--- config.mk ---
export PLATFORM = asap7
export DESIGN_NAME = card_deal_packer_flat
export DESIGN_NICKNAME = d
export VERILOG_FILES = /design/src/rtl/card_deal_pkg.sv /design/src/rtl/card_deal_packer_if.sv /design/src/rtl/card_mask_tracker.sv /design/src/rtl/card_deal_packer.sv /design/src/flat_wrapper.sv
export SDC_FILE = /design/constraint.sdc
export NUM_CORES = 1
export LEC_CHECK = 0
export BUFFER_PORTS_ARGS = -buffer_cell BUFx4_ASAP7_75t_R
export CORE_MARGIN = 3
export CORE_UTILIZATION = 44
export CORNER = TC
export DETAILED_ROUTE_END_ITERATION = 16
export GPL_TIMING_DRIVEN = 0
export PLACE_DENSITY = 0.73
export SLEW_MARGIN = 10
export SYNTH_ARGS = -nofsm -noshare
export SYNTH_HDL_FRONTEND = slang
export SYNTH_SLANG_ARGS = --single-unit
export TNS_END_PERCENT = 1
--- constraint.sdc ---
# times in ps, capacitances in fF
create_clock -name clk -period 940 [get_ports clk]
set_input_delay 141 -clock clk [delete_from_list [all_inputs] [get_ports clk]]
set_output_delay 141 -clock clk [all_outputs]
set_load 0.5 [all_outputs]
--- src/rtl/card_deal_pkg.sv ---
// Shared constants, types and the card-id helper for the card deal packer.
package card_deal_pkg;

    localparam int unsigned NUM_CARDS = 21;
    localparam logic [3:0]  RANK_MIN  = 4'd1;
    localparam logic [3:0]  RANK_MAX  = 4'd13;
    localparam int unsigned DECK      = 52;

    localparam logic [1:0] ERR_NONE  = 2'd0;
    localparam logic [1:0] ERR_RANGE = 2'd1;
    localparam logic [1:0] ERR_DUP   = 2'd2;

    typedef enum logic [1:0] {COLLECT, ISSUE, WAIT} state_e;

    typedef struct packed {
        logic [3:0] num;
        logic [1:0] suit;
    } card_t;

    // Only meaningful for in-range ranks; num==0 wraps and is filtered by the range check.
    function automatic logic [5:0] card_id(card_t c);
        return 6'(c.suit) * 6'd13 + 6'(c.num) - 6'd1;
    endfunction

endpackage

--- src/rtl/card_deal_packer_if.sv ---
// Card input handshake plus the packed deal and error outputs toward WinRate.
interface card_deal_packer_if #(
    parameter int unsigned NUM_PLAYERS = 9,
    parameter int unsigned NUM_PUB     = 3
);
    logic                     card_valid;
    logic [3:0]               card_num;
    logic [1:0]               card_suit;
    logic                     card_ready;
    logic                     wr_out_valid;
    logic                     pk_valid;
    logic [8*NUM_PLAYERS-1:0] pk_hole_num;
    logic [4*NUM_PLAYERS-1:0] pk_hole_suit;
    logic [4*NUM_PUB-1:0]     pk_pub_num;
    logic [2*NUM_PUB-1:0]     pk_pub_suit;
    logic                     err_valid;
    logic [1:0]               err_code;

    modport master (
        output card_valid, card_num, card_suit, wr_out_valid,
        input  card_ready, pk_valid, pk_hole_num, pk_hole_suit, pk_pub_num, pk_pub_suit,
        input  err_valid, err_code
    );

    modport slave (
        input  card_valid, card_num, card_suit, wr_out_valid,
        output card_ready, pk_valid, pk_hole_num, pk_hole_suit, pk_pub_num, pk_pub_suit,
        output err_valid, err_code
    );
endinterface

--- src/rtl/card_mask_tracker.sv ---
// Tracks which of the 52 cards have been dealt and classifies the incoming card.
module card_mask_tracker
    import card_deal_pkg::*;
(
    input  logic  clk,
    input  logic  rst_n,
    input  card_t card,
    input  logic  set,
    input  logic  clr,
    output logic  range_err,
    output logic  dup_err
);

    logic [DECK-1:0] used_q, used_d;
    logic [63:0]     used_ext;
    logic [5:0]      id;

    always_comb begin
        id        = card_id(card);
        range_err = (card.num < RANK_MIN) || (card.num > RANK_MAX);
        used_ext  = {{(64 - DECK){1'b0}}, used_q};
        dup_err   = (id < 6'(DECK)) && used_ext[id];
        used_d    = used_q;
        if (clr) begin
            used_d = '0;
        end else if (set) begin
            used_d = used_q | DECK'(64'd1 << id);
        end
    end

    always_ff @(posedge clk or negedge rst_n) begin
        if (!rst_n) begin
            used_q <= '0;
        end else begin
            used_q <= used_d;
        end
    end

endmodule

--- src/rtl/card_deal_packer.sv ---
// Collects a full deal card by card, rejects illegal cards and issues the packed deal to WinRate.
module card_deal_packer
    import card_deal_pkg::*;
#(
    parameter int unsigned NUM_PLAYERS = 9,
    parameter int unsigned NUM_PUB     = 3
) (
    input logic              clk,
    input logic              rst_n,
    card_deal_packer_if.slave bus
);

    localparam int unsigned NumHole = 2 * NUM_PLAYERS;
    localparam int unsigned Total   = NumHole + NUM_PUB;
    localparam int unsigned CntW    = $clog2(Total + 1);

    state_e                   state_q, state_d;
    logic [CntW-1:0]          cnt_q, cnt_d;
    logic [4*NumHole-1:0]     hole_num_q, hole_num_d;
    logic [2*NumHole-1:0]     hole_suit_q, hole_suit_d;
    logic [4*NUM_PUB-1:0]     pub_num_q, pub_num_d;
    logic [2*NUM_PUB-1:0]     pub_suit_q, pub_suit_d;
    logic                     err_valid_q, err_valid_d;
    logic [1:0]               err_code_q, err_code_d;

    card_t card_in;
    logic  accept, range_err, dup_err, mask_set, mask_clr;
    int    pub_idx;

    assign card_in = {bus.card_num, bus.card_suit};
    assign accept  = bus.card_valid && (state_q == COLLECT);

    card_mask_tracker u_mask (
        .clk       (clk),
        .rst_n     (rst_n),
        .card      (card_in),
        .set       (mask_set),
        .clr       (mask_clr),
        .range_err (range_err),
        .dup_err   (dup_err)
    );

    always_comb begin
        state_d     = state_q;
        cnt_d       = cnt_q;
        hole_num_d  = hole_num_q;
        hole_suit_d = hole_suit_q;
        pub_num_d   = pub_num_q;
        pub_suit_d  = pub_suit_q;
        err_valid_d = 1'b0;
        err_code_d  = ERR_NONE;
        mask_set    = 1'b0;
        mask_clr    = 1'b0;
        pub_idx     = int'(cnt_q) - int'(NumHole);
        unique case (state_q)
            COLLECT: begin
                if (accept) begin
                    if (range_err || dup_err) begin
                        // Range outranks duplicate: a num of 0 can alias a used id.
                        err_valid_d = 1'b1;
                        err_code_d  = range_err ? ERR_RANGE : ERR_DUP;
                        cnt_d       = '0;
                        mask_clr    = 1'b1;
                    end else begin
                        mask_set = 1'b1;
                        cnt_d    = cnt_q + 1'b1;
                        if (cnt_q < CntW'(NumHole)) begin
                            hole_num_d[4*int'(cnt_q) +: 4]  = card_in.num;
                            hole_suit_d[2*int'(cnt_q) +: 2] = card_in.suit;
                        end else begin
                            pub_num_d[4*pub_idx +: 4]  = card_in.num;
                            pub_suit_d[2*pub_idx +: 2] = card_in.suit;
                        end
                        if (cnt_q == CntW'(Total - 1)) begin
                            state_d = ISSUE;
                        end
                    end
                end
            end
            ISSUE: state_d = WAIT;
            WAIT: begin
                if (bus.wr_out_valid) begin
                    cnt_d    = '0;
                    mask_clr = 1'b1;
                    state_d  = COLLECT;
                end
            end
            default: state_d = COLLECT;
        endcase
    end

    always_ff @(posedge clk or negedge rst_n) begin
        if (!rst_n) begin
            state_q     <= COLLECT;
            cnt_q       <= '0;
            hole_num_q  <= '0;
            hole_suit_q <= '0;
            pub_num_q   <= '0;
            pub_suit_q  <= '0;
            err_valid_q <= 1'b0;
            err_code_q  <= ERR_NONE;
        end else begin
            state_q     <= state_d;
            cnt_q       <= cnt_d;
            hole_num_q  <= hole_num_d;
            hole_suit_q <= hole_suit_d;
            pub_num_q   <= pub_num_d;
            pub_suit_q  <= pub_suit_d;
            err_valid_q <= err_valid_d;
            err_code_q  <= err_code_d;
        end
    end

    assign bus.card_ready   = (state_q == COLLECT);
    assign bus.pk_valid     = (state_q == ISSUE);
    assign bus.pk_hole_num  = bus.pk_valid ? hole_num_q  : '0;
    assign bus.pk_hole_suit = bus.pk_valid ? hole_suit_q : '0;
    assign bus.pk_pub_num   = bus.pk_valid ? pub_num_q   : '0;
    assign bus.pk_pub_suit  = bus.pk_valid ? pub_suit_q  : '0;
    assign bus.err_valid    = err_valid_q;
    assign bus.err_code     = err_code_q;

endmodule
--- src/flat_wrapper.sv ---
// flat-port wrapper written by rule: the top's interface ports become plain ports
module card_deal_packer_flat import card_deal_pkg::*;
#(
    parameter int unsigned NUM_PLAYERS = 9,
    parameter int unsigned NUM_PUB     = 3
)
  (clk, rst_n, bus_card_valid, bus_card_num, bus_card_suit, bus_wr_out_valid, bus_card_ready, bus_pk_valid, bus_pk_hole_num, bus_pk_hole_suit, bus_pk_pub_num, bus_pk_pub_suit, bus_err_valid, bus_err_code);
  card_deal_packer_if #(.NUM_PLAYERS(NUM_PLAYERS), .NUM_PUB(NUM_PUB)) bus_i ();
  input logic clk;
  input logic rst_n;
  input wire logic [$bits(bus_i.card_valid)-1:0] bus_card_valid;
  input wire logic [$bits(bus_i.card_num)-1:0] bus_card_num;
  input wire logic [$bits(bus_i.card_suit)-1:0] bus_card_suit;
  input wire logic [$bits(bus_i.wr_out_valid)-1:0] bus_wr_out_valid;
  output wire logic [$bits(bus_i.card_ready)-1:0] bus_card_ready;
  output wire logic [$bits(bus_i.pk_valid)-1:0] bus_pk_valid;
  output wire logic [$bits(bus_i.pk_hole_num)-1:0] bus_pk_hole_num;
  output wire logic [$bits(bus_i.pk_hole_suit)-1:0] bus_pk_hole_suit;
  output wire logic [$bits(bus_i.pk_pub_num)-1:0] bus_pk_pub_num;
  output wire logic [$bits(bus_i.pk_pub_suit)-1:0] bus_pk_pub_suit;
  output wire logic [$bits(bus_i.err_valid)-1:0] bus_err_valid;
  output wire logic [$bits(bus_i.err_code)-1:0] bus_err_code;
  assign bus_i.card_valid = bus_card_valid;
  assign bus_i.card_num = bus_card_num;
  assign bus_i.card_suit = bus_card_suit;
  assign bus_i.wr_out_valid = bus_wr_out_valid;
  assign bus_card_ready = bus_i.card_ready;
  assign bus_pk_valid = bus_i.pk_valid;
  assign bus_pk_hole_num = bus_i.pk_hole_num;
  assign bus_pk_hole_suit = bus_i.pk_hole_suit;
  assign bus_pk_pub_num = bus_i.pk_pub_num;
  assign bus_pk_pub_suit = bus_i.pk_pub_suit;
  assign bus_err_valid = bus_i.err_valid;
  assign bus_err_code = bus_i.err_code;
  card_deal_packer #(.NUM_PLAYERS(NUM_PLAYERS), .NUM_PUB(NUM_PUB)) u_core (.clk(clk), .rst_n(rst_n), .bus(bus_i));
endmodule
--- asap7_excerpts/config.mk ---
# Excerpt of asap7/config.mk
# The design's config.mk overrides what is set with ?=.
export DONT_USE_CELLS          = *x1p*_ASAP7* *xp*_ASAP7*
export DONT_USE_CELLS          += SDF* ICG*
export MIN_ROUTING_LAYER       ?= M2
export MIN_CLK_ROUTING_LAYER   ?= M4
export MAX_ROUTING_LAYER       ?= M7
--- asap7_excerpts/tech.lef ---
# Excerpt of asap7/lef/asap7_tech_1x_201209.lef
LAYER M2
  TYPE ROUTING ;
  DIRECTION HORIZONTAL ;
  WIDTH 0.018 ;
  PITCH 0.045 0.036 ;
END M2
LAYER M3
  TYPE ROUTING ;
  DIRECTION VERTICAL ;
  PITCH 0.036 ;
  WIDTH 0.018 ;
END M3
LAYER M4
  TYPE ROUTING ;
  DIRECTION HORIZONTAL ;
  PITCH 0.048 ;
  WIDTH 0.024 ;
END M4
LAYER M5
  TYPE ROUTING ;
  DIRECTION VERTICAL ;
  PITCH 0.048 ;
  WIDTH 0.024 ;
END M5
LAYER M6
  TYPE ROUTING ;
  DIRECTION HORIZONTAL ;
  PITCH 0.064 ;
  WIDTH 0.032 ;
END M6
LAYER M7
  TYPE ROUTING ;
  DIRECTION VERTICAL ;
  PITCH 0.064 ;
  WIDTH 0.032 ;
  TYPE ROUTING ;
  DIRECTION VERTICAL ;
END M7
# Excerpt of asap7/lef/asap7sc7p5t_28_R_1x_220121a.lef
SITE asap7sc7p5t
  CLASS CORE ;
  SIZE 0.054 BY 0.270 ;
END asap7sc7p5t
--- asap7_excerpts/setRC.tcl ---
# Excerpt of asap7/setRC.tcl
# Resistance in kohm and capacitance in fF, per um of wire. Final timing uses extracted values instead.
set_layer_rc -layer M2 -resistance 4.62311E-02 -capacitance 1.84542E-01
set_layer_rc -layer M3 -resistance 3.63251E-02 -capacitance 1.53955E-01
set_layer_rc -layer M4 -resistance 2.03083E-02 -capacitance 1.89434E-01
set_layer_rc -layer M5 -resistance 1.93005E-02 -capacitance 1.71593E-01
set_layer_rc -layer M6 -resistance 1.18619E-02 -capacitance 1.76146E-01
set_layer_rc -layer M7 -resistance 1.25311E-02 -capacitance 1.47030E-01
set_wire_rc -signal -resistance 3.23151E-02 -capacitance 1.73323E-01
set_wire_rc -clock -resistance 5.13971E-02 -capacitance 1.44549E-01
--- asap7_excerpts/cells.lib ---
/* Parts of the Liberty data used for synthesis and timing (excerpt, values as in the source).
   Cells: for some kinds of gate, the type with the most total area after synthesis of the first
   run. It also covers part of the worst setup path after synthesis of the first run. Delay tables
   are given for some arcs of that path. Units and nominal conditions, the same in each file, are
   given once. Other cells, attributes and tables are omitted. */
/* asap7/lib/NLDM/asap7sc7p5t_INVBUF_RVT_TT_nldm_220122.lib.gz */
library (asap7sc7p5t_INVBUF_RVT_TT_nldm_211120) {
  delay_model : table_lookup;
  capacitive_load_unit (1,ff);
  leakage_power_unit : "1pW";
  time_unit : "1ps";
  voltage_unit : "1V";
  nom_temperature : 25;
  nom_voltage : 0.7;
  operating_conditions (PVT_0P7V_25C) {
    process : 1;
    temperature : 25;
    voltage : 0.7;
  }
  lu_table_template (delay_template_7x7_x1) {
    variable_1 : input_net_transition;
    variable_2 : total_output_net_capacitance;
  }
  cell (BUFx3_ASAP7_75t_R) {
    area : 0.08748;
    pin (Y) {
      direction : output;
      function : "A";
      max_capacitance : 92.16;
      timing () {
        related_pin : "A";
        timing_sense : positive_unate;
        timing_type : combinational;
        cell_fall (delay_template_7x7_x1) {
          index_1 ("5, 10, 20, 40, 80, 160, 320");
          index_2 ("1.44, 2.88, 5.76, 11.52, 23.04, 46.08, 92.16");
          values ( \
            "16.6395, 18.8667, 22.6254, 29.2754, 41.9648, 67.0208, 116.975", \
            "18.3329, 20.5664, 24.3236, 30.9962, 43.6936, 68.7655, 118.733", \
            "22.0225, 24.2364, 27.9728, 34.4761, 47.1618, 72.2073, 122.171", \
            "28.2286, 30.5576, 34.4179, 41.1153, 53.6814, 78.6843, 128.637", \
            "36.802, 39.3076, 43.3931, 50.3196, 63.009, 88.0221, 137.98", \
            "48.5232, 51.374, 55.7983, 62.9923, 75.8811, 100.929, 150.946", \
            "64.3952, 67.6884, 72.6856, 80.5673, 93.6845, 118.575, 168.232" \
          );
        }
      }
    }
    pin (A) {
      direction : input;
      capacitance : 0.62959;
    }
  }
  cell (INVx1_ASAP7_75t_R) {
    area : 0.04374;
    pin (Y) {
      direction : output;
      function : "!A";
      max_capacitance : 46.08;
      timing () {
        related_pin : "A";
        timing_sense : negative_unate;
        timing_type : combinational;
        cell_rise (delay_template_7x7_x1) {
          index_1 ("5, 10, 20, 40, 80, 160, 320");
          index_2 ("0.72, 1.44, 2.88, 5.76, 11.52, 23.04, 46.08");
          values ( \
            "6.90715, 9.84125, 15.5755, 26.9756, 49.6911, 95.0852, 185.841", \
            "8.69936, 11.6159, 17.3129, 28.738, 51.4415, 96.774, 187.526", \
            "11.5932, 15.2686, 21.1646, 32.4575, 55.0418, 100.506, 191.151", \
            "15.6899, 20.6986, 28.2361, 39.9619, 62.513, 107.798, 198.791", \
            "21.0838, 28.1233, 38.7407, 54.3196, 77.9532, 123.03, 213.516", \
            "28.5652, 38.3047, 53.061, 74.7708, 106.1, 154.007, 243.749", \
            "38.8422, 52.0426, 72.259, 102.852, 146.785, 210.057, 305.864" \
          );
        }
      }
    }
    pin (A) {
      direction : input;
      capacitance : 0.619928;
    }
  }
}
/* asap7/lib/NLDM/asap7sc7p5t_OA_RVT_TT_nldm_211120.lib.gz */
library (asap7sc7p5t_OA_RVT_TT_nldm_211120) {
  cell (OA21x2_ASAP7_75t_R) {
    area : 0.10206;
    leakage_power () {
      value : 177.822;
    }
    pin (Y) {
      direction : output;
      function : "(A1 * B) + (A2 * B)";
      max_capacitance : 92.16;
    }
    pin (A1) {
      direction : input;
      capacitance : 0.554684;
    }
    pin (A2) {
      direction : input;
      capacitance : 0.584891;
    }
    pin (B) {
      direction : input;
      capacitance : 0.572654;
    }
  }
}
/* asap7/lib/NLDM/asap7sc7p5t_SEQ_RVT_TT_nldm_220123.lib */
library (asap7sc7p5t_SEQ_RVT_TT_nldm_220123) {
  cell (DFFASRHQNx1_ASAP7_75t_R) {
    area : 0.37908;
    leakage_power () {
      value : 288.555;
    }
    pin (QN) {
      direction : output;
      function : "IQN";
      max_capacitance : 46.08;
    }
    pin (CLK) {
      direction : input;
      capacitance : 0.462899;
    }
    pin (D) {
      direction : input;
      capacitance : 0.561679;
    }
    pin (RESETN) {
      direction : input;
      capacitance : 0.73979;
    }
    pin (SETN) {
      direction : input;
      capacitance : 1.07945;
    }
    ff (IQN,IQNN) {
      clear : "!SETN";
      clocked_on : "CLK";
      next_state : "!D";
      preset : "!RESETN";
    }
  }
}
/* asap7/lib/NLDM/asap7sc7p5t_SIMPLE_RVT_TT_nldm_211120.lib.gz */
library (asap7sc7p5t_SIMPLE_RVT_TT_nldm_211120) {
  lu_table_template (delay_template_7x7_x1) {
    variable_1 : input_net_transition;
    variable_2 : total_output_net_capacitance;
  }
  cell (NOR2x1_ASAP7_75t_R) {
    area : 0.08748;
    leakage_power () {
      value : 82.0628;
    }
    pin (Y) {
      direction : output;
      function : "(!A * !B)";
      max_capacitance : 46.08;
    }
    pin (A) {
      direction : input;
      capacitance : 1.00136;
    }
    pin (B) {
      direction : input;
      capacitance : 1.01718;
    }
  }
  cell (OR3x1_ASAP7_75t_R) {
    area : 0.08748;
    pin (Y) {
      direction : output;
      function : "(A) + (B) + (C)";
      max_capacitance : 46.08;
      timing () {
        related_pin : "C";
        timing_sense : positive_unate;
        timing_type : combinational;
        cell_fall (delay_template_7x7_x1) {
          index_1 ("5, 10, 20, 40, 80, 160, 320");
          index_2 ("0.72, 1.44, 2.88, 5.76, 11.52, 23.04, 46.08");
          values ( \
            "27.9606, 31.5357, 37.4773, 47.77, 66.8839, 104.335, 178.991", \
            "29.074, 32.6708, 38.621, 48.8835, 68.0187, 105.477, 180.134", \
            "31.1625, 34.7543, 40.6799, 50.9759, 70.111, 107.56, 182.219", \
            "34.8504, 38.4776, 44.4442, 54.7112, 73.8859, 111.315, 185.969", \
            "40.131, 43.9123, 50.0861, 60.5315, 79.814, 117.305, 191.944", \
            "47.9471, 51.9898, 58.5046, 69.3361, 88.8213, 126.511, 201.259", \
            "60.1479, 64.6324, 71.6151, 82.9485, 102.859, 140.383, 215.225" \
          );
        }
      }
    }
    pin (A) {
      direction : input;
      capacitance : 0.591509;
    }
    pin (B) {
      direction : input;
      capacitance : 0.553062;
    }
    pin (C) {
      direction : input;
      capacitance : 0.553348;
    }
  }
}
* Use of the excerpt's cells after synthesis of the first run
** Cells by type
- DFFASRHQNx1 :: number 188, total area 71.267 sq um
- NOR2x1 :: number 178, total area 15.571 sq um
- OA21x2 :: number 144, total area 14.697 sq um
- OR3x1 :: number 65, total area 5.686 sq um
- INVx1 :: number 48, total area 2.100 sq um
- BUFx3 :: number 6, total area 0.525 sq um
- types not in the excerpt (25) :: number 396, total area 41.116 sq um
- all cells :: number 1025, total area 150.961 sq um

* Cell delays on the worst setup path before layout of the first run
No wires, ideal clock.
** Launch
- Path kind :: in2reg
- Input arrival :: 141.0 ps
** Arcs
- BUFx2 :: arc A -> Y, transitions fall -> fall, slew at the input 0.0 ps, fanout 9, load capacitance 5.47 fF, arc delay 24.5 ps
- INVx1 :: arc A -> Y, transitions fall -> rise, slew at the input 22.7 ps, fanout 3, load capacitance 1.60 fF, arc delay 16.7 ps
- BUFx2 :: arc A -> Y, transitions rise -> rise, slew at the input 19.8 ps, fanout 10, load capacitance 9.37 fF, arc delay 38.7 ps
- FAx1 :: arc CI -> CON, transitions rise -> fall, slew at the input 44.5 ps, fanout 3, load capacitance 2.01 fF, arc delay 34.2 ps
- FAx1 :: arc CON -> SN, transitions fall -> rise, slew at the input 43.3 ps, fanout 2, load capacitance 1.15 fF, arc delay 25.8 ps
- INVx1 :: arc A -> Y, transitions rise -> fall, slew at the input 49.3 ps, fanout 7, load capacitance 3.92 fF, arc delay 30.7 ps
- OR3x1 :: arc C -> Y, transitions fall -> fall, slew at the input 36.2 ps, fanout 3, load capacitance 2.04 fF, arc delay 40.2 ps
- BUFx2 :: arc A -> Y, transitions fall -> fall, slew at the input 20.9 ps, fanout 10, load capacitance 6.42 fF, arc delay 33.5 ps
- FAx1 :: arc CI -> SN, transitions fall -> fall, slew at the input 25.9 ps, fanout 5, load capacitance 3.53 fF, arc delay 96.3 ps
- BUFx2 :: arc A -> Y, transitions fall -> fall, slew at the input 75.0 ps, fanout 10, load capacitance 7.06 fF, arc delay 49.1 ps
- AO221x1 :: arc C -> Y, transitions fall -> fall, slew at the input 29.7 ps, fanout 1, load capacitance 0.52 fF, arc delay 34.3 ps
- OA211x2 :: arc A2 -> Y, transitions fall -> fall, slew at the input 11.0 ps, fanout 1, load capacitance 0.52 fF, arc delay 30.6 ps
- OA211x2 :: arc A2 -> Y, transitions fall -> fall, slew at the input 12.4 ps, fanout 1, load capacitance 0.55 fF, arc delay 31.1 ps
- OR4x1 :: arc B -> Y, transitions fall -> fall, slew at the input 12.5 ps, fanout 1, load capacitance 0.63 fF, arc delay 35.4 ps
- BUFx3 :: arc A -> Y, transitions fall -> fall, slew at the input 13.4 ps, fanout 7, load capacitance 4.52 fF, arc delay 24.0 ps
- BUFx6f :: arc A -> Y, transitions fall -> fall, slew at the input 14.8 ps, fanout 10, load capacitance 5.27 fF, arc delay 21.3 ps
- BUFx2 :: arc A -> Y, transitions fall -> fall, slew at the input 10.7 ps, fanout 10, load capacitance 5.52 fF, arc delay 28.3 ps
- OR4x1 :: arc B -> Y, transitions fall -> fall, slew at the input 22.9 ps, fanout 1, load capacitance 1.25 fF, arc delay 41.2 ps
- OAI21x1 :: arc B -> Y, transitions fall -> rise, slew at the input 18.8 ps, fanout 1, load capacitance 0.56 fF, arc delay 9.3 ps
** End of the path
- Data arrival time :: 786.2 ps
- Data required time :: 911.4 ps
- Setup slack :: 125.2 ps

==> flow_summary.toml, run 1 <==
[yosys]
syn_area_um2 = 151
syn_inst = 1025
synth_area_per_cell_um2 = 0.147
synthAdderAreaFrac_pct = 0.579
ys_seq_area_share_pct = 47.2
synth_comb_area_leader = "simple AND/OR/NAND/NOR gates"
synth_compound_area_share_pct = 22.7
yosys_warnings = 1
ys_types = 31
synth_xor_area_share_pct = 1.28
synthSimpleGateAreaFrac_pct = 23.0
ys_seq_elements = 188

[sta]
setup_viol = 0
maxSlewViolCount = 0
fin_worst_skew_ps = 7.25
worst_pin_slew_ps = 153
period_needed_ps = 865
rsz0062_at_grt = "false"
hold_viol_final = 0
whs_ps = 57.3
tns_ps = 0
max_freq_ghz = 1.16
maxSlewHeadroom_pct = 52.3
fin_crit_sh_pct = 92.0

[routing]
wl_per_cell_um = 2.68
wl_um = 4060
wl_m2_um = 1420
wl_m4_um = 510
drc = 0
ant_nets = 0
drt_iter0_drc = 367
dr_wl_m3_um = 2010
via_per_inst = 7.45
routed-via-count = 11302
firstDrtPassIters = 7

[clocking]
cts_sinks = 188
ctsRootBufferMaster = "BUFx4"
clockBufferDepth = 2
cts_tree = "done"
clk_latency_ps = 89
cts_hold_buf = 0
cts_made_buffers = 17
cts.repair.resized = 0
postCtsSetupRepairBufs = 0
htree_levels = 4
clk_pin_slew_ps = 19

[power_and_ir_drop]
p_clk_share_pct = 20.4
power_uw = 944
pwr-share-seq_pct = 41.9
switching_share_pct = 37.9
power_density_nw_per_um2 = 5130
peakVddDrop_uv = 2010
combPwrFrac_pct = 37.7
p_switching_uw = 358
p_int_uw = 585
p_leak_nw = 154

[worst_setup_path]
cpMostUsedCell = "BUFx2"
slowest_delay_ps = 125
end_kind = "flop"
cp_max_fo = 10
path_cells = "BUFx2 -> INVx1 -> BUFx2 -> FAx1 -> INVx1 -> OR3x1 -> BUFx2 -> FAx1 -> BUFx2 -> AO221x1 -> OA211x2 -> OA211x2 -> OR4x1 -> BUFx3 -> BUFx2 -> BUFx3 -> OAI21x1 -> OA21x2"
start_kind = "primary input"
worst_ep_required_time_ps = 1002
cp_data_arrival_time_ps = 927
worst-setup-path-type = "primary input to flop"
cp_slowest_cell = "FAx1"

[global_route]
grt_first_pass_wirelength_um = 6070
grt_pass1_vias = 9947
m2_usage_pct = 17.8
use_m4_pct = 3.16
grt_max_degree = 74
overflow = 0
track_usage_pct = 8.00
grtUsagem3_pct = 16.1
top_usage_layer = "M2"

[floorplan]
start_util_pct = 45.2
die_area_um2 = 601
pin_count = 141
die-width_um = 24.5
core_area_um2 = 334
num_rows = 67
die_h_um = 24.5

[placed_design]
dp_hpwl_um = 3100
place_area_um2 = 178
io_buffers = 138
gp_congestion = 0.589

[flow_run]
maxCapViolCount = 0

[layout]
design_area_um2 = 184
nFillCells = 1775
seq_area_um2 = 71.3
utilization_pct = 55.1
fin_nets = 1385
area_delta_synth_final_pct = 21.9
antenna_cells = 0
mostFrequentLayoutCells = "DFFASRHQNx1, TIEHIx1, NOR2x1, OA21x2, BUFx4"
drive_above_1_share_pct = 32.5
multi_input_area_um2 = 71.8

[hold_path]
hp-class = "flop to flop"

[status]
outcome = "finished clean"
==> power by group through the flow <==
stage / combinational [mW] / clock [mW] / sequential (mW)
final: 0.356 / 0.193 / 0.395
after global routing: 0.371 / 0.201 / 0.400
after CTS: 0.353 / 0.194 / 0.395
after detailed placement: 0.352 / 0 / 0.401
after global placement: 0.347 / 0 / 0.401
after floorplan: 0.301 / 0 / 0.392
==> final cells by class <==
class,instances,area share [%]
Multi-Input combinational cell,713,39.0
Sequential cell,188,38.7
Timing Repair Buffer,141,8.39
Tie cell,188,4.47
Buffer,74,3.11
Clock buffer,22,2.37
Tap cell,134,2.12
Inverter,49,1.17
Clock inverter,9,0.602
==> metal layers <==
layer / share of wire, % / vias to the layer above
M3: 49 / 835
M6: 0.22 / 0
M7: 0 / -
M4: 13 / 106
M5: 2.8 / 4
M1: - / 4008
M2: 35 / 6349
==> synthesized netlist by cell type <==
cell	count	area, µm²
INVx2	1	0.0583
AND2x2	21	1.84
AO221x1	4	0.583
TIEHIx1	1	0.0437
FAx1	3	0.612
NAND2x1	24	2.10
OR2x2	11	0.962
OR4x1	37	3.78
AOI221x1	1	0.204
AND4x1	4	0.408
XNOR2x2	7	1.12
AOI21x1	49	5.72
AND3x1	29	2.54
OA21x2	144	14.7
OA211x2	14	1.63
BUFx6f	1	0.146
BUFx3	6	0.525
NOR3x1	6	0.962
BUFx2	63	4.59
OAI21x1	72	8.40
BUFx4f	4	0.467
INVx1	48	2.10
XOR2x2	4	0.642
XNOR2x1	1	0.175
OR3x1	65	5.69
DFFASRHQNx1	188	71.3
AO21x1	25	2.19
MAJx2	2	0.262
OR5x1	7	0.816
NOR2x1	178	15.6
AOI211x1	5	0.875
==> cells by family after synthesis <==
kind of cell             after synthesis
flip-flops                           188
AND/OR/NAND/NOR                      382
other                                  1
adder cells (fa/ha/maj)                5
XOR/XNOR                              12
AO/OA/AOI/OAI                        314
buffers and inverters                123
==> stage by stage <==
step	worst slack (ps)	instances
2_1_floorplan	125	1212
3_3_place_gp	4.78	1484
3_5_place_dp	3.55	1487
4_1_cts	92.7	1518
5_1_grt	61.8	1518
6_report	75.2	1518
==> path summary, 6_finish.rpt <==
kind | startpoint | endpoint | slack, ps | cells after the start
worst max-delay path | bus_card_num[1] | u_core.pub_num_q[5] | 75 | 18
worst min-delay path | u_core.hole_suit_q[4] | u_core.hole_suit_q[4] | 57 | 1
worst max register to register | u_core.u_mask.used_q[7] | u_core.pub_num_q[5] | 512 | 12
worst min register to register | u_core.hole_suit_q[4] | u_core.hole_suit_q[4] | 57 | 1
max in group asynchronous | rst_n | u_core.u_mask.used_q[32] | 766 | 3
min in group asynchronous | rst_n | u_core.hole_num_q[53] | 63 | 2
==> sequential cells by signal, indices dropped and copies added (netlist names) <==
| signal | count |
|---|---|
| u_core.cnt_q | 5 |
| u_core.bus.err_valid | 1 |
| u_core.bus.err_code | 2 |
| u_core.state_q | 2 |
| u_core.u_mask.used_q | 52 |
| u_core.hole_suit_q | 36 |
| u_core.pub_num_q | 12 |
| u_core.pub_suit_q | 6 |
| u_core.hole_num_q | 72 |
==> critical path, delay by kind of cell <==
kind,cells,cell delay (ps)
buffers and inverters,9,350
adders and majority gates,2,198
AOI/OAI and AO/OA,5,144
and+or+nand+nor,2,80
Note: power is estimated with default switching activity, not from simulation.
==> run 2, diff against run 1 <==
--- a/config.mk
+++ b/config.mk
@@ -6,7 +6,6 @@
 export NUM_CORES = 1
 export LEC_CHECK = 0
 export BUFFER_PORTS_ARGS = -buffer_cell BUFx4_ASAP7_75t_R
-export CORE_MARGIN = 3
 export CORE_UTILIZATION = 44
 export CORNER = TC
 export DETAILED_ROUTE_END_ITERATION = 16
==> run 2 against run 1 <==
Effect of this change:
- routed wire length fell by 9.0%
- utilization fell by 0.73 points
- combinational power barely moved
- fmax fell by 2.1%
- design area rose by 0.14%
- register-to-register slack barely moved
- setup slack got worse by 18 ps
- die area fell by 30%
- clock-buffer cell count fell by 1
- sequential share of layout area fell by 0.055 points
- cell count rose by 0.20%
- flip-flop and latch count did not move
- largest cell class unchanged
- largest power group unchanged
==> flow_summary.toml, run 2 (synthesis gave the netlist of run 1 again) <==
[clocking]
htree_levels = 4
ctsRootBufferMaster = "BUFx4"
cts.repair.resized = 0
postCtsSetupRepairBufs = 0
clk_pin_slew_ps = 19
cts_sinks = 188
clk_latency_ps = 90
cts_hold_buf = 0
cts_made_buffers = 17
cts_tree = "done"
clockBufferDepth = 2

[sta]
worst_pin_slew_ps = 212
maxSlewViolCount = 0
tns_ps = 0
setup_viol = 0
fin_crit_sh_pct = 93.9
fin_worst_skew_ps = 8.14
period_needed_ps = 883
rsz0062_at_grt = "false"
max_freq_ghz = 1.13
hold_viol_final = 0
maxSlewHeadroom_pct = 33.9

[worst_setup_path]
path_cells = "BUFx2 -> INVx1 -> BUFx2 -> FAx1 -> INVx1 -> OR3x1 -> BUFx2 -> FAx1 -> BUFx2 -> AO221x1 -> OA211x2 -> OA211x2 -> OR4x1 -> BUFx3 -> BUFx2 -> BUFx3 -> OAI21x1 -> OA21x2"
start_kind = "primary input"
end_kind = "flop"
reg2reg_depth = 12
worst-setup-path-type = "primary input to flop"
r2r_setup_slack_ps = 514
cp_slowest_cell = "FAx1"
slowest_delay_ps = 136
worst_ep_required_time_ps = 1003
cp_data_arrival_time_ps = 946
cpMostUsedCell = "BUFx2"
cp_max_fo = 10

[layout]
fin_nets = 1385
seq_area_um2 = 71.3
largest_reg_flops = 72
finalNonFillerCells = 1521
area_delta_synth_final_pct = 22.0
top_register = "u_core.hole_num_q"
antenna_cells = 0
utilization_pct = 54.3
multi_input_area_um2 = 71.8
mostFrequentLayoutCells = "DFFASRHQNx1, TIEHIx1, NOR2x1, OA21x2, BUFx4"
drive_above_1_share_pct = 32.6
design_area_um2 = 184
reg.largest.list = "u_core.hole_num_q x72, u_core.u_mask.used_q x52, u_core.hole_suit_q x36"
nFillCells = 1793

[routing]
firstDrtPassIters = 4
routed-via-count = 11231
drc = 0
drt_iter0_drc = 256
wl_um = 3700
via_per_inst = 7.38
ant_nets = 0
wl_per_cell_um = 2.43

[placed_design]
gp_congestion = 0.594
dp_hpwl_um = 2780
dp_cells = 1489
io_buffers = 138
place_area_um2 = 179

[power_and_ir_drop]
p_leak_nw = 153
pwr-share-seq_pct = 42.0
p_int_uw = 580
power_density_nw_per_um2 = 5130
switching_share_pct = 38.6
p_clk_share_pct = 20.3
peakVddDrop_uv = 1650
power_uw = 944
p_switching_uw = 364
combPwrFrac_pct = 37.7

[global_route]
grt_pass1_vias = 10129
overflow = 0
grt_first_pass_wirelength_um = 5710
grt_max_degree = 72
track_usage_pct = 10.6

[flow_run]
maxCapViolCount = 0

[status]
outcome = "finished clean"

[floorplan]
pin_count = 141
die_h_um = 20.5
die-width_um = 20.5
num_rows = 68
core_area_um2 = 339
start_util_pct = 44.5
die_area_um2 = 421

[hold_path]
hp-class = "primary input to asynchronous set/reset pin"
run 2: cell count changes in the layout (fill, tap and decap cells not counted):
cell | previous run | this run
BUFx10 | 20 | 18
CKINVDCx6p67 | 0 | 1
INVx6 | 1 | 6
INVx5 | 5 | 1
INVx4 | 1 | 2
INVx3 | 1 | 0
BUFx2 | 63 | 64
run 2: path summary, 6_finish.rpt:
path | from | to
hold / removal | rst_n | u_core.hole_num_q[62]
max in group asynchronous | rst_n | u_core.hole_num_q[21]
setup / recovery | bus_card_num[1] | u_core.pub_suit_q[2]
min in group clk | u_core.hole_num_q[19] | u_core.hole_num_q[19]
setup reg to reg | u_core.u_mask.used_q[7] | u_core.pub_suit_q[2]
hold reg to reg | u_core.hole_num_q[19] | u_core.hole_num_q[19]
run 2: per-layer routing:
metal  GRT usage (%)  routed length [µm]
M2              24.6                1290
M7                 0                   0
M4              2.17                 366
M5              2.19                  94
M3              22.8                1950
M6                 0                   0
run 2: layout make-up:
cell class,instances,share of cell area (%)
Sequential cell,188,38.7
Tap cell,136,2.15
Tie cell,188,4.46
Clock buffer,21,2.18
Clock inverter,11,0.894
Multi-Input combinational cell,713,39.0
Timing Repair Buffer,141,8.38
Buffer,74,3.11
Inverter,49,1.17
run 2: power groups by stage:
stage	combinational (mW)	clock, mW	sequential (mW)
after CTS	0.353	0.192	0.397
after detailed placement	0.352	0	0.403
after global routing	0.370	0.199	0.401
after floorplan	0.301	0	0.392
after global placement	0.346	0	0.403
final	0.356	0.191	0.397
run 2: per-stage QoR:
step	hold WS (ps)	setup WS, ps
6_report	42.8	56.9
4_1_cts	41.6	82.6
2_1_floorplan	55.4	125
3_5_place_dp	58.3	-3.68
5_1_grt	36.6	50.3
3_3_place_gp	58.0	0.336
run 2: worst max-delay path: cells and delay by family:
kind / cells / cell delay (ps)
buffers and inverters: 9 / 353
adder cells (fa/ha/maj): 2 / 211
AO/OA/AOI/OAI: 5 / 145
AND/OR/NAND/NOR: 2 / 82
==> run 3, diff against run 2 <==
--- a/config.mk
+++ b/config.mk
@@ -6,6 +6,7 @@
 export NUM_CORES = 1
 export LEC_CHECK = 0
 export BUFFER_PORTS_ARGS = -buffer_cell BUFx4_ASAP7_75t_R
+export CORE_ASPECT_RATIO = 0.5
 export CORE_UTILIZATION = 44
 export CORNER = TC
 export DETAILED_ROUTE_END_ITERATION = 16
==> constraint.sdc (replaced) <==
# times in ps, capacitances in fF
create_clock -name clk -period 940 [get_ports clk]
set_input_delay 141 -clock clk [delete_from_list [all_inputs] [get_ports clk]]
set_output_delay 141 -clock clk [all_outputs]
set_load 5 [all_outputs]
==> run 3 against run 2 <==
Effect of this change:
- global-route usage up 0.13 points
- setup slack gained 2.4 ps
- first-iteration DRC count increased by 3.5%
- clock-buffer cell count is 3 higher
- fmax rose by 0.27%
- critical path depth unchanged
- routed wire length is 3.0% higher
- largest cell class unchanged
==> flow_summary.toml, run 3 (synthesis gave the netlist of run 1 again) <==
[sta]
fin_worst_skew_ps = 7.18
period_needed_ps = 881
max_freq_ghz = 1.14
hold_viol_final = 0
maxSlewViolCount = 0
maxSlewHeadroom_pct = 48.9
fin_ws_ps = 59.3
rsz0062_at_grt = "false"
worst_pin_slew_ps = 164
tns_ps = 0
setup_viol = 0
fin_crit_sh_pct = 93.7

[global_route]
overflow = 0
grt_first_pass_wirelength_um = 5770
track_usage_pct = 10.8
grt_pass1_vias = 10416
grt_max_degree = 70

[worst_setup_path]
worst-setup-path-type = "primary input to flop"
critPathLaunch = "bus_card_suit[0]"
cp_max_fo = 10
r2r_setup_slack_ps = 514
cp_data_arrival_time_ps = 936
start_kind = "primary input"
worst_ep_required_time_ps = 995
cp-endpoint = "u_core.pub_num_q[6]"
r2r-end = "u_core.pub_num_q[6]"
cp_slowest_cell = "FAx1"
path_cells = "BUFx4 -> INVx1 -> BUFx2 -> FAx1 -> INVx1 -> OR3x1 -> BUFx2 -> FAx1 -> BUFx2 -> AO221x1 -> OA211x2 -> OA211x2 -> OR4x1 -> BUFx3 -> BUFx2 -> BUFx3 -> OAI21x1 -> OA21x2"
reg2reg_depth = 12
end_kind = "flop"
r2r_start = "u_core.u_mask.used_q[7]"
cpMostUsedCell = "BUFx2"
slowest_delay_ps = 130

[floorplan]
start_util_pct = 44.6
pin_count = 141
core_area_um2 = 339
die_h_um = 15.1
num_rows = 48
die-width_um = 28.2
die_area_um2 = 426

[layout]
top_register = "u_core.hole_num_q"
fin_nets = 1384
drive_above_1_share_pct = 32.5
reg.largest.list = "u_core.hole_num_q x72, u_core.u_mask.used_q x52, u_core.hole_suit_q x36"
antenna_cells = 0
mostFrequentLayoutCells = "DFFASRHQNx1, TIEHIx1, NOR2x1, OA21x2, BUFx4"
design_area_um2 = 186
nFillCells = 1732
area_delta_synth_final_pct = 22.9
largest_reg_flops = 72

[clocking]
cts_tree = "done"
cts_hold_buf = 0
clockBufferDepth = 2
ctsRootBufferMaster = "BUFx8"
cts_made_buffers = 17
cts_sinks = 188
htree_levels = 4
postCtsSetupRepairBufs = 0
cts.repair.resized = 0
clk_latency_ps = 82
clk_pin_slew_ps = 13

[status]
outcome = "finished clean"

[routing]
routed-via-count = 11631
wl_per_cell_um = 2.53
wl_m4_um = 400
ant_nets = 0
wl_um = 3810
drt_iter0_drc = 265
firstDrtPassIters = 4
wl_m2_um = 1330
drc = 0
dr_wl_m3_um = 1940
via_per_inst = 7.73

[placed_design]
place_worst_setup_slack_ps = 2.84
dp_hpwl_um = 2830
gp_congestion = 0.602
place_area_um2 = 178
io_buffers = 138

[power_and_ir_drop]
switching_share_pct = 37.0
peakVddDrop_uv = 2170
power_density_nw_per_um2 = 5410
p_switching_uw = 371
pwr-share-seq_pct = 39.5
p_int_uw = 633
p_clk_share_pct = 24.9
p_leak_nw = 156
combPwrFrac_pct = 35.6

[hold_path]
holdCritStartpoint = "u_core.hole_num_q[8]"
hp-class = "flop to flop"

[flow_run]
maxCapViolCount = 0
[run 3: cell types whose count changed in the layout (fill, tap and decap cells not counted)]
| cell | before | now |
|---|---|---|
| INVx4 | 2 | 0 |
| BUFx24 | 3 | 2 |
| BUFx8 | 1 | 3 |
| BUFx2 | 64 | 65 |
| CKINVDCx5p33 | 1 | 2 |
| INVx6 | 6 | 2 |
| BUFx4 | 138 | 137 |
| INVx3 | 0 | 2 |
| BUFx10 | 18 | 3 |
| BUFx16f | 0 | 16 |
[run 3: worst min-delay path by stage]
stage,to,slack (ps),cells after the start
finish,u_core.hole_num_q[8],58,1
global route,u_core.hole_num_q[55],57,1
detailed placement,u_core.hole_num_q[9],59,1
global placement,u_core.u_mask.used_q[7],57,1
CTS,u_core.hole_num_q[9],58,1
floorplan,u_core.u_mask.used_q[22],55,1
[run 3: area by class of cell]
class                      instances  area (µm²)  share of cell area, %
timing repair buffer             140        15.0                   8.09
sequential                       188        71.3                   38.4
multi-input combinational        713        71.8                   38.7
clock inverter                     8        1.47                  0.794
tie                              188        8.22                   4.43
clock buffer                      24        6.42                   3.46
tap                              121        3.53                   1.90
inverter                          49        2.16                   1.16
buffer                            74        5.73                   3.09
[run 3: power groups by stage]
| stage | Clock (mW) | Sequential, mW | Combinational (mW) |
|---|---|---|---|
| final | 0.250 | 0.397 | 0.357 |
| after global routing | 0.259 | 0.401 | 0.372 |
| after CTS | 0.251 | 0.397 | 0.354 |
| after detailed placement | 0 | 0.402 | 0.353 |
| after global placement | 0 | 0.400 | 0.346 |
| after floorplan | 0 | 0.392 | 0.303 |
[run 3: layer usage]
layer,vias up,part of all wire [%],track usage (%)
M1,4006,-,-
M2,6572,35,24.7
M3,878,51,22.3
M4,173,11,2.84
M5,2,3.6,2.69
M6,0,0,0
M7,-,0,0
[run 3: critical path, delay by kind of cell]
kind | cells | cell delay [ps]
adders and majority gates | 2 | 200
AOI/OAI and AO/OA | 5 | 144
buffers and inverters | 9 | 350
and+or+nand+nor | 2 | 85
[run 3: metrics by stage]
step                      power, mW  utilization, %  instances  hold slack, ps
after floorplan               0.694               -       1212            55.4
after detailed placement      0.754            52.5       1473            58.7
after CTS                      1.00            54.8       1505            58.3
final                          1.00            54.8       1505            58.3
after global placement        0.746            52.2       1471            57.4
after global routing           1.03            54.8       1505            56.9
